===== config.mk =====
export PLATFORM = ihp-sg13g2
export DESIGN_NAME = bucket_issue_ctrl
export DESIGN_NICKNAME = d
export VERILOG_FILES = /design/src/rtl/bucket_issue_ctrl_pkg.sv /design/src/rtl/bucket_haz_window.sv /design/src/rtl/bucket_issue_ctrl.sv
export SDC_FILE = /design/constraint.sdc
export NUM_CORES = 1
export LEC_CHECK = 0
export CAP_MARGIN = 25
export CORE_MARGIN = 30
export CORE_UTILIZATION = 50
export CTS_CLUSTER_SIZE = 4
export DETAILED_ROUTE_END_ITERATION = 8
export DONT_BUFFER_PORTS = 1
export MAX_ROUTING_LAYER = Metal4
export PLACE_DENSITY = 0.66
export SLEW_MARGIN = 20
export SYNTH_ARGS = -nofsm -noshare
export SYNTH_HDL_FRONTEND = slang
export SYNTH_SLANG_ARGS = --single-unit

===== constraint.sdc =====
create_clock -name clk -period 4.65 [get_ports clk]
set_input_delay 0.93 -clock clk [delete_from_list [all_inputs] [get_ports clk]]
set_output_delay 0.93 -clock clk [all_outputs]
set_load 0.02 [all_outputs]

===== src/rtl/bucket_issue_ctrl_pkg.sv =====
// -----------------------------------------------------------------------------
// bucket_issue_ctrl_pkg
// Shared definitions for the bucket issue controller:
//   - 96-bit element layout {hash[95:64], id[63:32], freq[31:0]}
//   - bucket index extraction from the hash field
//   - drain FSM state encoding
// -----------------------------------------------------------------------------
package bucket_issue_ctrl_pkg;

  localparam int ELEM_W   = 96;

  localparam int HASH_LSB = 64;
  localparam int HASH_MSB = 95;
  localparam int ID_LSB   = 32;
  localparam int ID_MSB   = 63;
  localparam int FREQ_LSB = 0;
  localparam int FREQ_MSB = 31;

  typedef logic [ELEM_W-1:0] elem_t;

  typedef enum logic [1:0] {
    RUN   = 2'd0,
    DRAIN = 2'd1,
    DONE  = 2'd2
  } drain_state_e;

  // Hash field shifted down by 'base'. The caller truncates the result to
  // its own index width, so this stays independent of RAM_PTR.
  function automatic logic [31:0] bucket_idx(input elem_t e, input int base);
    logic [31:0] h;
    h = e[HASH_MSB:HASH_LSB];
    return h >> base;
  endfunction

endpackage


===== src/rtl/bucket_haz_window.sv =====
// -----------------------------------------------------------------------------
// bucket_haz_window
// Shift register of the last HAZ_DEPTH issue slots ({v, idx} per slot) with a
// parallel comparator for two query indices.
//
// Ports:
//   clk, rst       clock, synchronous active-high reset
//   in_v, in_idx   slot being issued this cycle (becomes entry 0 next cycle,
//                  which therefore mirrors the output register)
//   q0_idx, q1_idx query indices (one per requester)
//   q0_conflict    q0_idx matches a valid entry
//   q1_conflict    q1_idx matches a valid entry
//   empty          no entry holds a valid slot
// -----------------------------------------------------------------------------
module bucket_haz_window #(
  parameter int RAM_PTR   = 10,
  parameter int HAZ_DEPTH = 4
) (
  input  logic               clk,
  input  logic               rst,
  input  logic               in_v,
  input  logic [RAM_PTR-1:0] in_idx,
  input  logic [RAM_PTR-1:0] q0_idx,
  input  logic [RAM_PTR-1:0] q1_idx,
  output logic               q0_conflict,
  output logic               q1_conflict,
  output logic               empty
);

  typedef struct packed {
    logic               v;
    logic [RAM_PTR-1:0] idx;
  } entry_t;

  entry_t win [HAZ_DEPTH];

  always_ff @(posedge clk) begin
    if (rst) begin
      for (int i = 0; i < HAZ_DEPTH; i++) begin
        win[i] <= '0;
      end
    end else begin
      // NOTE: non-blocking assignments make every stage read the pre-edge
      // value of its neighbour, which is what turns this into a shift register.
      win[0] <= '{v: in_v, idx: in_idx};
      for (int i = 1; i < HAZ_DEPTH; i++) begin
        win[i] <= win[i-1];
      end
    end
  end

  always_comb begin
    // NOTE: every output gets a default before the loop so no path leaves
    // it unassigned, which would otherwise infer a latch.
    q0_conflict = 1'b0;
    q1_conflict = 1'b0;
    empty       = 1'b1;
    for (int i = 0; i < HAZ_DEPTH; i++) begin
      if (win[i].v) begin
        empty = 1'b0;
        if (win[i].idx == q0_idx) q0_conflict = 1'b1;
        if (win[i].idx == q1_idx) q1_conflict = 1'b1;
      end
    end
  end

endmodule


===== src/rtl/bucket_issue_ctrl.sv =====
// -----------------------------------------------------------------------------
// bucket_issue_ctrl
// Admission controller / arbiter in front of one part_1 bucket stage. Merges
// new elements (req0) and re-entering evicted elements (req1), issues at most
// one element per cycle, and holds back any element whose bucket index is
// still inside the read-modify-write window of the bucket RAM.
//
// Ports:
//   clk, rst                  clock, synchronous active-high reset
//   req0_hash_e_f/valid/ready new element stream (ready = granted this cycle)
//   req1_hash_e_f/valid/ready re-entering element stream
//   hash_e_f, valid           registered one-cycle issue pulse to part_1
//   drain_req                 level: stop admission and empty the pipeline
//   drain_done                high while the stage is drained
//   issue_cnt                 saturating count of issued elements
//   stall_cnt                 saturating count of cycles with a valid but
//                             ungranted requester
// -----------------------------------------------------------------------------
module bucket_issue_ctrl
  import bucket_issue_ctrl_pkg::*;
#(
  parameter int RAM_PTR   = 10,
  parameter int HASH_BASE = 0,
  parameter int HAZ_DEPTH = 4,
  parameter int CNT_W     = 32
) (
  input  logic              clk,
  input  logic              rst,
  input  logic [ELEM_W-1:0] req0_hash_e_f,
  input  logic              req0_valid,
  output logic              req0_ready,
  input  logic [ELEM_W-1:0] req1_hash_e_f,
  input  logic              req1_valid,
  output logic              req1_ready,
  output logic [ELEM_W-1:0] hash_e_f,
  output logic              valid,
  input  logic              drain_req,
  output logic              drain_done,
  output logic [CNT_W-1:0]  issue_cnt,
  output logic [CNT_W-1:0]  stall_cnt
);

  logic [RAM_PTR-1:0] idx0;
  logic [RAM_PTR-1:0] idx1;
  logic [RAM_PTR-1:0] issue_idx;
  elem_t              issue_data;

  logic conf0, conf1, win_empty;
  logic run_en;
  logic elig0, elig1, contested;
  logic gnt0, gnt1, gnt_any;
  logic stall_evt;
  logic rr;  // 0: req0 wins the next contested cycle, 1: req1 wins

  drain_state_e state, state_next;

  assign idx0 = RAM_PTR'(bucket_idx(req0_hash_e_f, HASH_BASE));
  assign idx1 = RAM_PTR'(bucket_idx(req1_hash_e_f, HASH_BASE));

  bucket_haz_window #(
    .RAM_PTR   (RAM_PTR),
    .HAZ_DEPTH (HAZ_DEPTH)
  ) u_haz_window (
    .clk         (clk),
    .rst         (rst),
    .in_v        (gnt_any),
    .in_idx      (issue_idx),
    .q0_idx      (idx0),
    .q1_idx      (idx1),
    .q0_conflict (conf0),
    .q1_conflict (conf1),
    .empty       (win_empty)
  );

  // ---------------------------------------------------------------------------
  // Drain FSM
  // ---------------------------------------------------------------------------
  always_ff @(posedge clk) begin
    if (rst) state <= RUN;
    else     state <= state_next;
  end

  always_comb begin
    state_next = state;
    unique case (state)
      RUN:     if (drain_req) state_next = DRAIN;
      // Dropping drain_req wins over completion: the stage simply resumes.
      DRAIN:   if (!drain_req)             state_next = RUN;
               else if (!valid && win_empty) state_next = DONE;
      DONE:    if (!drain_req) state_next = RUN;
      default: state_next = RUN;
    endcase
  end

  // Admission is gated by rst as well so readies stay low while reset is
  // asserted, even before the first reset edge has settled the state.
  always_comb begin
    run_en     = (state == RUN) && !rst;
    drain_done = (state == DONE);
  end

  // ---------------------------------------------------------------------------
  // Arbitration
  // ---------------------------------------------------------------------------
  assign elig0     = run_en && req0_valid && !conf0;
  assign elig1     = run_en && req1_valid && !conf1;
  assign contested = elig0 && elig1;

  // Two eligible requesters can share an index; granting only one of them
  // puts that index into the window, so the loser conflicts from next cycle.
  assign gnt0    = contested ? !rr : elig0;
  assign gnt1    = contested ?  rr : elig1;
  assign gnt_any = gnt0 || gnt1;

  assign req0_ready = gnt0;
  assign req1_ready = gnt1;

  always_comb begin
    issue_data = '0;
    issue_idx  = '0;
    if (gnt0) begin
      issue_data = req0_hash_e_f;
      issue_idx  = idx0;
    end else if (gnt1) begin
      issue_data = req1_hash_e_f;
      issue_idx  = idx1;
    end
  end

  always_ff @(posedge clk) begin
    if (rst)            rr <= 1'b0;
    else if (contested) rr <= ~rr;
  end

  // ---------------------------------------------------------------------------
  // Output register: one-cycle pulse per element, zero data on bubbles
  // ---------------------------------------------------------------------------
  always_ff @(posedge clk) begin
    if (rst) begin
      valid    <= 1'b0;
      hash_e_f <= '0;
    end else begin
      valid    <= gnt_any;
      hash_e_f <= issue_data;
    end
  end

  // ---------------------------------------------------------------------------
  // Saturating statistics
  // ---------------------------------------------------------------------------
  assign stall_evt = (req0_valid && !gnt0) || (req1_valid && !gnt1);

  always_ff @(posedge clk) begin
    if (rst) begin
      issue_cnt <= '0;
      stall_cnt <= '0;
    end else begin
      if (gnt_any && (issue_cnt != '1))   issue_cnt <= issue_cnt + 1'b1;
      if (stall_evt && (stall_cnt != '1)) stall_cnt <= stall_cnt + 1'b1;
    end
  end

endmodule


* Yosys cells after proc, flatten, opt, wreduce, memory -nomap -nowiden
Memories as Yosys holds them, arrays and structs flattened.
Index checks and enable logic that the tools add are counted.
** Storage, ports and cells
- RAM bits :: 44
- Word-level logic and storage cells :: 89
- Memories kept :: 1
- Output and inout port bits :: 164
- Register bits :: 164
** Cells by class
- Eq/ne operators :: 15
- Muxes and demuxes :: 38
- Bitwise operators :: 5
- Add/subtract/negate cells :: 2
- Reductions and logical operators :: 22
** Memories
- u_haz_window.win :: depth 4, bits a word 11, read ports 4, clocked after Yosys merged registers in 0, wr ports 4, RTL line bucket_haz_window.sv:35 : entry_t win [HAZ_DEPTH];
** Operator list (count)
- $mux W96 :: 2
- $eq A10 B10 Y1 :: 8
- $add A32 B1 Y32 const B :: 2
- $ne A32 B32 Y1 const B :: 2
- $mux W11 :: 4
- $mux W1 :: 25
- $mux W10 :: 2
- $logic_and A1 B1 Y1 :: 11
- $mux W2 :: 4
- $logic_not A1 Y1 :: 7
- $pmux W2 S3 :: 1
- $ne A2 B2 Y1 const B :: 2
- $or A1 B1 Y1 :: 4
- $ne A3 B3 Y1 const B :: 1
- $reduce_and A3 Y1 :: 1
- $eq A2 B1 Y1 const B :: 1
- $eq A2 B2 Y1 const B :: 1
- $logic_not A2 Y1 :: 1
- $logic_or A1 B1 Y1 :: 2
- $not A1 Y1 :: 1

* Logic depth before layout (Yosys ltp)
Gate-level depths: netlist of run 1.
- Word-level depth :: 17
- Mapped depth :: 13

* Hierarchy
Synthesis of run 1 repeated with hierarchy kept, for this count alone.
** Unflattened totals
- Cell total of the unflattened synthesis :: 1093
- Area, all modules :: 18510.4 um2
** By module, submodules not included
- bucket_issue_ctrl :: instances 1, area each 14391.7 um2, cells an instance 884, sequential area each 8034.2 um2
- bucket_haz_window :: instances 1, area each 4118.7 um2, cells an instance 209, sequential area each 2155.5 um2

* Least setup slack after synthesis of run 1
No wires, ideal clock.
- Path type :: input -> output
- Start point :: input port req1_hash_e_f[70]
- End point :: output port req0_ready
- Arrival :: 1.909 ns
- Path slack :: 1.811 ns
- Data required time :: 3.720 ns
- Stages on the path :: 9
- Path buffers :: 2
- Path through :: buf_2 xnor2_1 nand4_1 nor4_1 a221oi_1 nand3_1 nand2_1 inv_1 buf_1
** Between the ends
- Word-level cells in the longest chain between the ends :: 13
- Elaborated cells between the ends (all ways) :: 16
** RTL lines
- from (decl) :: RTL line bucket_issue_ctrl.sv:32 : input logic [ELEM_W-1:0] req1_hash_e_f,
- $eq A10 B10 Y1 :: RTL line bucket_haz_window.sv:62 : if (win[i].idx == q1_idx) q1_conflict = 1'b1;
- $mux W1 :: RTL line bucket_haz_window.sv:62
- $mux W1 :: RTL line bucket_haz_window.sv:59 : if (win[i].v) begin
- $mux W1 :: RTL line bucket_haz_window.sv:62
- $mux W1 :: RTL line bucket_haz_window.sv:59
- $mux W1 :: RTL line bucket_haz_window.sv:62
- $mux W1 :: RTL line bucket_haz_window.sv:59
- $mux W1 :: RTL line bucket_haz_window.sv:62
- $mux W1 * :: RTL line bucket_haz_window.sv:59
- $logic_not A1 Y1 * :: RTL line bucket_issue_ctrl.sv:106 : assign elig1 = run_en && req1_valid && !conf1;
- $logic_and A1 B1 Y1 * :: RTL line bucket_issue_ctrl.sv:106
- $logic_and A1 B1 Y1 * :: RTL line bucket_issue_ctrl.sv:107 : assign contested = elig0 && elig1;
- $mux W1 * :: RTL line bucket_issue_ctrl.sv:111 : assign gnt0 = contested ? !rr : elig0;
- to (decl) :: RTL line bucket_issue_ctrl.sv:31 : output logic req0_ready,
Every way passes the cells marked *; elsewhere a longest branch is shown, timed or not.

* Worst setup path after layout of run 1
- Start point :: input port req0_hash_e_f[68]
- End point :: output port req1_ready
** Between the ends
- Word-level cells in the longest chain between the ends :: 13
- Elaborated cells between the ends (all ways) :: 16
** RTL lines
- from (decl) :: RTL line bucket_issue_ctrl.sv:29 : input logic [ELEM_W-1:0] req0_hash_e_f,
- $eq A10 B10 Y1 :: RTL line bucket_haz_window.sv:61 : if (win[i].idx == q0_idx) q0_conflict = 1'b1;
- $mux W1 :: RTL line bucket_haz_window.sv:61
- $mux W1 :: RTL line bucket_haz_window.sv:59
- $mux W1 :: RTL line bucket_haz_window.sv:61
- $mux W1 :: RTL line bucket_haz_window.sv:59
- $mux W1 :: RTL line bucket_haz_window.sv:61
- $mux W1 :: RTL line bucket_haz_window.sv:59
- $mux W1 :: RTL line bucket_haz_window.sv:61
- $mux W1 * :: RTL line bucket_haz_window.sv:59
- $logic_not A1 Y1 * :: RTL line bucket_issue_ctrl.sv:105 : assign elig0 = run_en && req0_valid && !conf0;
- $logic_and A1 B1 Y1 * :: RTL line bucket_issue_ctrl.sv:105
- $logic_and A1 B1 Y1 * :: RTL line bucket_issue_ctrl.sv:107
- $mux W1 * :: RTL line bucket_issue_ctrl.sv:112 : assign gnt1 = contested ? rr : elig1;
- to (decl) :: RTL line bucket_issue_ctrl.sv:34 : output logic req1_ready,
Marked as above.

==> results of run 1 <==
metrics by stage:
step	setup WS (ns)	hold slack, ns	cells	area, um2	power [W]
after floorplan	1.81	0.276	1136	18400	0.00259
after global placement	1.66	0.297	1110	18100	0.00262
after detailed placement	1.58	0.304	1110	18100	0.00262
after CTS	1.74	0.312	1164	19600	0.00416
after global routing	1.59	0.323	1164	19600	0.00425
final	1.74	0.310	1164	19600	0.00413
worst max-delay path: stages:
cell,delay [ns]
xnor2_1,0.08
nand4_1,0.13
nor4_1,0.15
a221oi_1,0.19
nand3b_1,0.08
nand2_1,0.12
inv_2,0.12
buf_1,0.18
routing by layer:
layer	up-vias	GRT usage	part of all wire	routed length [um]
Metal2	3011	0.223	0.55	22500
Metal1	3525	-	-	-
Metal3	101	0.137	0.43	17800
Metal4	0	0.000956	0.021	874
Metal5	-	-	0	0
layout by cell type (no fill, tap or decap), drive strengths merged, types with 20 or more instances in the layout:
master / netlist / routed
dfrbpq: 197 / 197
tiehi: 1 / 197
inv: 131 / 136
a22oi: 99 / 99
buf: 69 / 92
xnor2: 82 / 82
nor2: 73 / 73
nor2b: 51 / 51
nor3: 32 / 32
nand2: 27 / 27
xor2: 26 / 26
nand4: 20 / 20
power by group:
group | total, W | switching, W | internal [W]
registers | 0.00246 | 0.0000797 | 0.00238
clock network | 0.00153 | 0.000504 | 0.00102
logic | 0.000141 | 0.0000847 | 0.0000565
final cells by class:
cell class / count / area [um2] / area share
multi-input combinational: 542 / 5950 / 0.304
sequential: 197 / 9650 / 0.493
clock inverter: 5 / 27.2 / 0.00139
tie: 197 / 1430 / 0.0730
timing repair buffer: 43 / 312 / 0.0159
inverter: 131 / 715 / 0.0365
clock buffer: 49 / 1500 / 0.0768
sequential cells by signal, summed over array words and instances, names as in the netlist:
| name | cells |
|---|---|
| stall_cnt | 32 |
| issue_cnt | 32 |
| state | 2 |
| u_haz_window.win | 33 |
| hash_e_f | 96 |
| rr | 1 |
| valid | 1 |
kinds of logic (layout without fill, tap and decap cells):
logic type | Yosys count | after routing | synth area share
AOI/OAI and AO/OA | 133 | 133 | 0.0832
xor gates and xnor gates | 108 | 108 | 0.0926
buffers and inverters | 200 | 228 | 0.0785
DFF | 197 | 197 | 0.570
muxes | 19 | 19 | 0.0204
other | 1 | 197 | 0.000429
and+or+nand+nor | 282 | 282 | 0.155
final timing paths:
kind	slack (ns)	cells after the start	to	from
setup / recovery	1.74	8	req1_ready	req0_hash_e_f[68]
hold / removal	0.31	1	u_haz_window.win[2][3]	u_haz_window.win[1][3]
setup reg to reg	2.16	14	hash_e_f[2]	hash_e_f[70]
hold reg to reg	0.31	1	u_haz_window.win[2][3]	u_haz_window.win[1][3]
==> out/results.ini, run 1 <==
[sta]
fin_setup_tns_ns = 0
hold_viol = 0
timing.final.crit_share = 0.625
max_freq_ghz = 0.344
post-route-min-period_ns = 2.91
maxSlewViolCount = 0
drv_fanout = 1
skew_ns = 0.00796
slew_headroom = 0.821
tightest_slew_ns = 0.450
setup_violations = 0
rsz0062_at_grt = false

[grt]
grt_pass1_vias = 6782
grt_pass1_wl_um = 56800
grt_max_degree = 117
antenna_found_initial = 0
grt_use_total = 0.122
grt_overflow_total = 0

[setup_path]
path_max_fanout = 7
crit_type = primary input to primary output
worst_ep_required_time_ns = 3.72
crit_path_end_kind = primary output
worstPathArrival_ns = 1.98
start_kind = primary input

[cells_and_area]
drive_above_1_share = 0.0473
fin_nets = 1358
n_fill_cell = 1752
fin_util = 0.589
area_delta_synth_final_pct = 15.7
diodes = 0

[clock_network]
cts_resized = 0
clock_path_buffers = 3
clock_latency_ns = 0.37
path_clk_slew_ns = 0.03
ctsHoldBuffers = 0
cts_tree = done
cts-root-buf = buf_8
htreeDepth = 5
cts_buffers = 49
cts_sinks = 197
cts_setup_buffers = 0

[detailed_routing]
wl_per_cell_um = 35.3
vias_per_cell = 5.70
first_pass_iters = 6
routed_wl_um = 41100
vias = 6637
final_antenna_net_count = 0
drt_iter0_drc = 339
post-route-drc-count = 0

[yosys]
netlist.area_leader.share = 0.570
synth_seq_cells = 197
synth_common_cells = 197 x dfrbpq_1, 130 x inv_1, 99 x a22oi_1
synth.top_cells.by_area = dfrbpq_1 57%, xnor2_1 7.0%, a22oi_1 6.3%
avgSynthCellArea_um2 = 18.0
yosysMostFrequentCell = dfrbpq_1
syn_inst = 940
yosys_warnings = 1
synth-main-ff-cell = dfrbpq_1
synth_cell_types = 35
synth_area_leader_cell = dfrbpq_1
synth_area_um2 = 16900
ys_seq_area_frac = 0.570

[hold_path]
min_path_type = register to register

[floorplan]
start_util = 0.509
num_rows = 48
core_um2 = 33300
die_area_um2 = 59500
die_h_um = 244
io_pins = 361
nWellTaps = 0
die_w_um = 244

[power_and_ir_drop]
p_leak_nw = 949
vdd_drop_max_mv = 2.87
power_density_nw_per_um2 = 211

[outcome]
status = complete, but fails checks
violations = fanout limit

[placement]
place_hpwl_um = 34600
io_buffer_count = 0
gp_congestion = 0.783

[flow_run]
maxCapViolCount = 0

Power figures use the tool's default switching activity.
==> inputs of run 2 (changes only) <==
==> constraint.sdc (replaced) <==
create_clock -name clk -period 2.7 [get_ports clk]
set_input_delay 0.54 -clock clk [delete_from_list [all_inputs] [get_ports clk]]
set_output_delay 0.54 -clock clk [all_outputs]
set_load 0.02 [all_outputs]
==> out/results.ini, run 2 (synthesized netlist as in run 1, its figures left out) <==
[cells_and_area]
final_area_um2 = 19600
fin_util = 0.590
largest_reg_flops = 96
mostFrequentLayoutCells = 197 x dfrbpq_1, 197 x tiehi, 135 x inv_1
drive_above_1_share = 0.0523
area_delta_synth_final_pct = 16.0
reg.largest.list = hash_e_f: 96 flops, u_haz_window.win: 33 flops
regMostFlops = hash_e_f
diodes = 0
fin_nets = 1360

[detailed_routing]
metal4WireLength_um = 456
wl_per_cell_um = 35.5
post-route-drc-count = 0
dr_wl_metal3_um = 17900
first_pass_iters = 4
wl_metal2_um = 23100
drt_iter0_drc = 359
final_antenna_net_count = 0
vias_per_cell = 5.75
routed_wl_um = 41400
vias = 6703

[grt]
antenna_found_initial = 0
grt_pass1_vias = 6999
grt.metal3_usage = 0.139
grt_overflow_total = 0
grt_pass1_wl_um = 57700
grt-busiest-layer = Metal2
grt_use_total = 0.124
grt_max_degree = 117
grt_util_metal2 = 0.226
metal4_usage = 0.000809

[hold_path]
holdCritStartpoint = rst
hold_end = issue_cnt[4]
min_path_type = primary input to register
hold_depth = 1

[placement]
place_hpwl_um = 34500
gp_congestion = 0.787
dpl_cell_area_um2 = 18100
io_buffer_count = 0

[setup_path]
worst_ep_required_time_ns = 2.16
r2r_start = hash_e_f[65]
start_kind = register
r2r_cells = 12
worstPathCellList = xor2_1 > nor4_1 > a221oi_1 > and2_1 > nand2_1 > inv_2 > buf_1
path_buf_inv = 2
critical_path.max_stage_delay_ns = 0.32
crit_path_end_kind = primary output
reg2reg_slack_ns = 0.53
worstPathArrival_ns = 1.76
cpLargestDelayFamily = flip-flops
crit_type = register to primary output
path_max_fanout = 8
worst_path_max_delay_cell = dfrbpq_1
r2r_end = hash_e_f[8]

[sta]
skew_ns = 0.0123
max_freq_ghz = 0.435
post-route-min-period_ns = 2.30
rsz0062_at_grt = false
slew_headroom = 0.854
tightest_slew_ns = 0.367
fin_setup_tns_ns = 0
timing.final.crit_share = 0.851
drv_fanout = 1
hold_viol = 0
maxSlewViolCount = 0
setup_violations = 0
hold_slack_ns = 0.231

[clock_network]
ctsHoldBuffers = 0
cts-root-buf = buf_8
cts_resized = 0
cts_tree = done
cts_setup_buffers = 0
cts_sinks = 197
htreeDepth = 5
clock_latency_ns = 0.38
clock_path_buffers = 3
path_clk_slew_ns = 0.03
cts_buffers = 49

[outcome]
status = complete, but fails checks
violations = fanout limit

[floorplan]
die_w_um = 244
num_rows = 48
core_um2 = 33300
die_h_um = 244
die_area_um2 = 59500
start_util = 0.509
io_pins = 361
nWellTaps = 0

[power_and_ir_drop]
p_leak_nw = 946
power_density_nw_per_um2 = 364
vdd_drop_max_mv = 6.30
totalPowerFinal_w = 0.00715

[flow_run]
maxCapViolCount = 0

run 2: routing by layer:
metal | part of all wire | up-vias
Metal5 | 0 | -
Metal4 | 0.011 | 0
Metal3 | 0.43 | 82
Metal2 | 0.56 | 3091
Metal1 | - | 3530
run 2: through the flow:
stage                     setup slack [ns]  cells
after floorplan                      0.641   1136
final                                0.402   1166
after detailed placement             0.348   1112
after global placement               0.393   1112
after global routing                 0.177   1166
after CTS                            0.338   1166
run 2: report_power, final:
group,internal (W),switching [W]
Sequential,0.00410,0.000137
Combinational,0.000101,0.000149
Clock,0.00176,0.000889
run 2: worst max path at each step:
stage / cells after the start / end / from
floorplan: 9 / req0_ready / req1_hash_e_f[70]
global placement: 13 / hash_e_f[10] / req1_hash_e_f[68]
detailed placement: 13 / hash_e_f[75] / req1_hash_e_f[70]
CTS: 7 / req1_ready / hash_e_f[65]
global route: 8 / req1_ready / hash_e_f[72]
finish: 7 / req1_ready / hash_e_f[65]
run 2: final cells by class:
| cell class | instances | area, um2 |
|---|---|---|
| sequential | 197 | 9650 |
| clock inverter | 5 | 27.2 |
| tie | 197 | 1430 |
| multi-input combinational | 542 | 5950 |
| fill | 1742 | 13600 |
| timing repair buffer | 45 | 367 |
| inverter | 131 | 715 |
| clock buffer | 49 | 1500 |
run 2: worst register-to-register path, stage by stage (launching register included):
cell and delay (ns):
dfrbpq_1 0.32, xor2_1 0.17, nor4_1 0.06, a221oi_1 0.27, and2_1 0.16, nand2_1 0.10
inv_2 0.13, buf_2 0.15, buf_1 0.17, buf_1 0.18, buf_1 0.20, a22oi_1 0.11
inv_1 0.05
==> inputs of run 3 (changes only) <==
--- a/config.mk
+++ b/config.mk
@@ -6,13 +6,13 @@
 export NUM_CORES = 1
 export LEC_CHECK = 0
 export CAP_MARGIN = 25
-export CORE_MARGIN = 30
+export CORE_MARGIN = 17
 export CORE_UTILIZATION = 50
 export CTS_CLUSTER_SIZE = 4
 export DETAILED_ROUTE_END_ITERATION = 8
 export DONT_BUFFER_PORTS = 1
 export MAX_ROUTING_LAYER = Metal4
-export PLACE_DENSITY = 0.66
+export PLACE_DENSITY = 0.68
 export SLEW_MARGIN = 20
 export SYNTH_ARGS = -nofsm -noshare
 export SYNTH_HDL_FRONTEND = slang
==> out/results.ini, run 3 (synthesized netlist as in run 1, its figures left out) <==
[outcome]
status = complete, but fails checks
violations = fanout limit

[flow_run]
maxCapViolCount = 0

[sta]
slew_headroom = 0.835
setup_violations = 0
tightest_slew_ns = 0.414
maxSlewViolCount = 0
skew_ns = 0.00749
rsz0062_at_grt = false
post-route-min-period_ns = 2.35
drv_fanout = 1
timing.final.crit_share = 0.870
fin_setup_tns_ns = 0
hold_viol = 0
max_freq_ghz = 0.426

[setup_path]
worst_path_max_delay_cell = dfrbpq_1
path_max_fanout = 7
critical_path.max_stage_delay_ns = 0.30
crit_path_end_kind = primary output
setup.worst_path.start = hash_e_f[68]
path_buf_inv = 2
worstPathCellList = xnor2_1 > nand4_1 > nor4_1 > a221oi_1 > nand3_1 > nand2_1 > inv_1 > buf_2
worstPathArrival_ns = 1.81
crit_type = register to primary output
cpLargestDelayFamily = simple AND/OR/NAND/NOR gates
r2r_start = hash_e_f[68]
reg2reg_slack_ns = 0.60
worst_ep_required_time_ns = 2.16
start_kind = register

[clock_network]
cts_buffers = 49
cts_tree = done
ctsHoldBuffers = 0
clock_path_buffers = 3
cts_sinks = 197
cts-root-buf = buf_8
htreeDepth = 5
cts_setup_buffers = 0
cts_resized = 0
clock_latency_ns = 0.37
path_clk_slew_ns = 0.03

[floorplan]
die_w_um = 218
die_area_um2 = 47500
start_util = 0.509
io_pins = 361
core_um2 = 33300
num_rows = 48
nWellTaps = 0
die_h_um = 218

[power_and_ir_drop]
totalPowerFinal_w = 0.00714
vdd_drop_max_mv = 5.54
power_density_nw_per_um2 = 363
p_leak_nw = 948

[cells_and_area]
fin_nets = 1359
largest_reg_flops = 96
diodes = 0
mostFrequentLayoutCells = 197 x dfrbpq_1, 197 x tiehi, 135 x inv_1
area_delta_synth_final_pct = 16.1
reg.largest.list = hash_e_f: 96 flops, u_haz_window.win: 33 flops
regMostFlops = hash_e_f
drive_above_1_share = 0.0584

[detailed_routing]
vias = 6818
first_pass_iters = 4
post-route-drc-count = 0
routed_wl_um = 37000
final_antenna_net_count = 0
vias_per_cell = 5.85
drt_iter0_drc = 339
wl_per_cell_um = 31.7

[placement]
gp_congestion = 0.825
io_buffer_count = 0
place_hpwl_um = 30100

[grt]
grt_pass1_wl_um = 54200
antenna_found_initial = 0
grt_overflow_total = 0
grt_max_degree = 117
grt_pass1_vias = 6748
grt_use_total = 0.140

[hold_path]
holdCritStartpoint = rst
min_path_type = primary input to register

run 3: changes by cell type in the layout (fill, tap and decap cells not counted), sizes merged:
cell | before | now
buf | 94 | 93
run 3: power by group:
part / switching (W) / internal (W)
logic: 0.000151 / 0.000104
clock network: 0.000888 / 0.00176
registers: 0.000130 / 0.00410
run 3: worst paths after layout:
kind | end | cells after the start
worst max-delay path | req0_ready | 8
worst max register to register | hash_e_f[55] | 13
worst min-delay path | stall_cnt[21] | 1
worst min register to register | u_haz_window.win[2][7] | 1
run 3: cell type report:
cell class | instances | area [um2]
sequential | 197 | 9650
fill | 1715 | 13600
inverter | 131 | 715
timing repair buffer | 44 | 383
multi-input combinational | 542 | 5950
clock inverter | 5 | 27.2
tie | 197 | 1430
clock buffer | 49 | 1500
run 3: layer usage:
metal / up-vias / track usage / wire length [um]
Metal1: 3523 / - / -
Metal2: 3152 / 0.259 / 20000
Metal3: 143 / 0.155 / 15900
Metal4: 0 / 0.00360 / 1020
Metal5: - / - / 0
run 3: per-stage QoR:
stage          cell area (um2)   util  instances  setup WS [ns]  hold WS (ns)
2_1_floorplan            18400      -       1136          0.641         0.276
3_3_place_gp             18100  0.545       1111          0.393         0.293
3_5_place_dp             18100  0.545       1111          0.379         0.299
4_1_cts                  19700  0.591       1165          0.310         0.227
5_1_grt                  19700  0.591       1165          0.138         0.234
6_report                 19700  0.591       1165          0.351         0.229
run 3: worst reg2reg max path: cells and delay by family, from the launching register on:
family          cells  stage delay [ns]
simple gates        4             0.44
buf+inv             6             0.80
flops               1             0.30
compound gates      2             0.29
xor+xnor            1             0.15
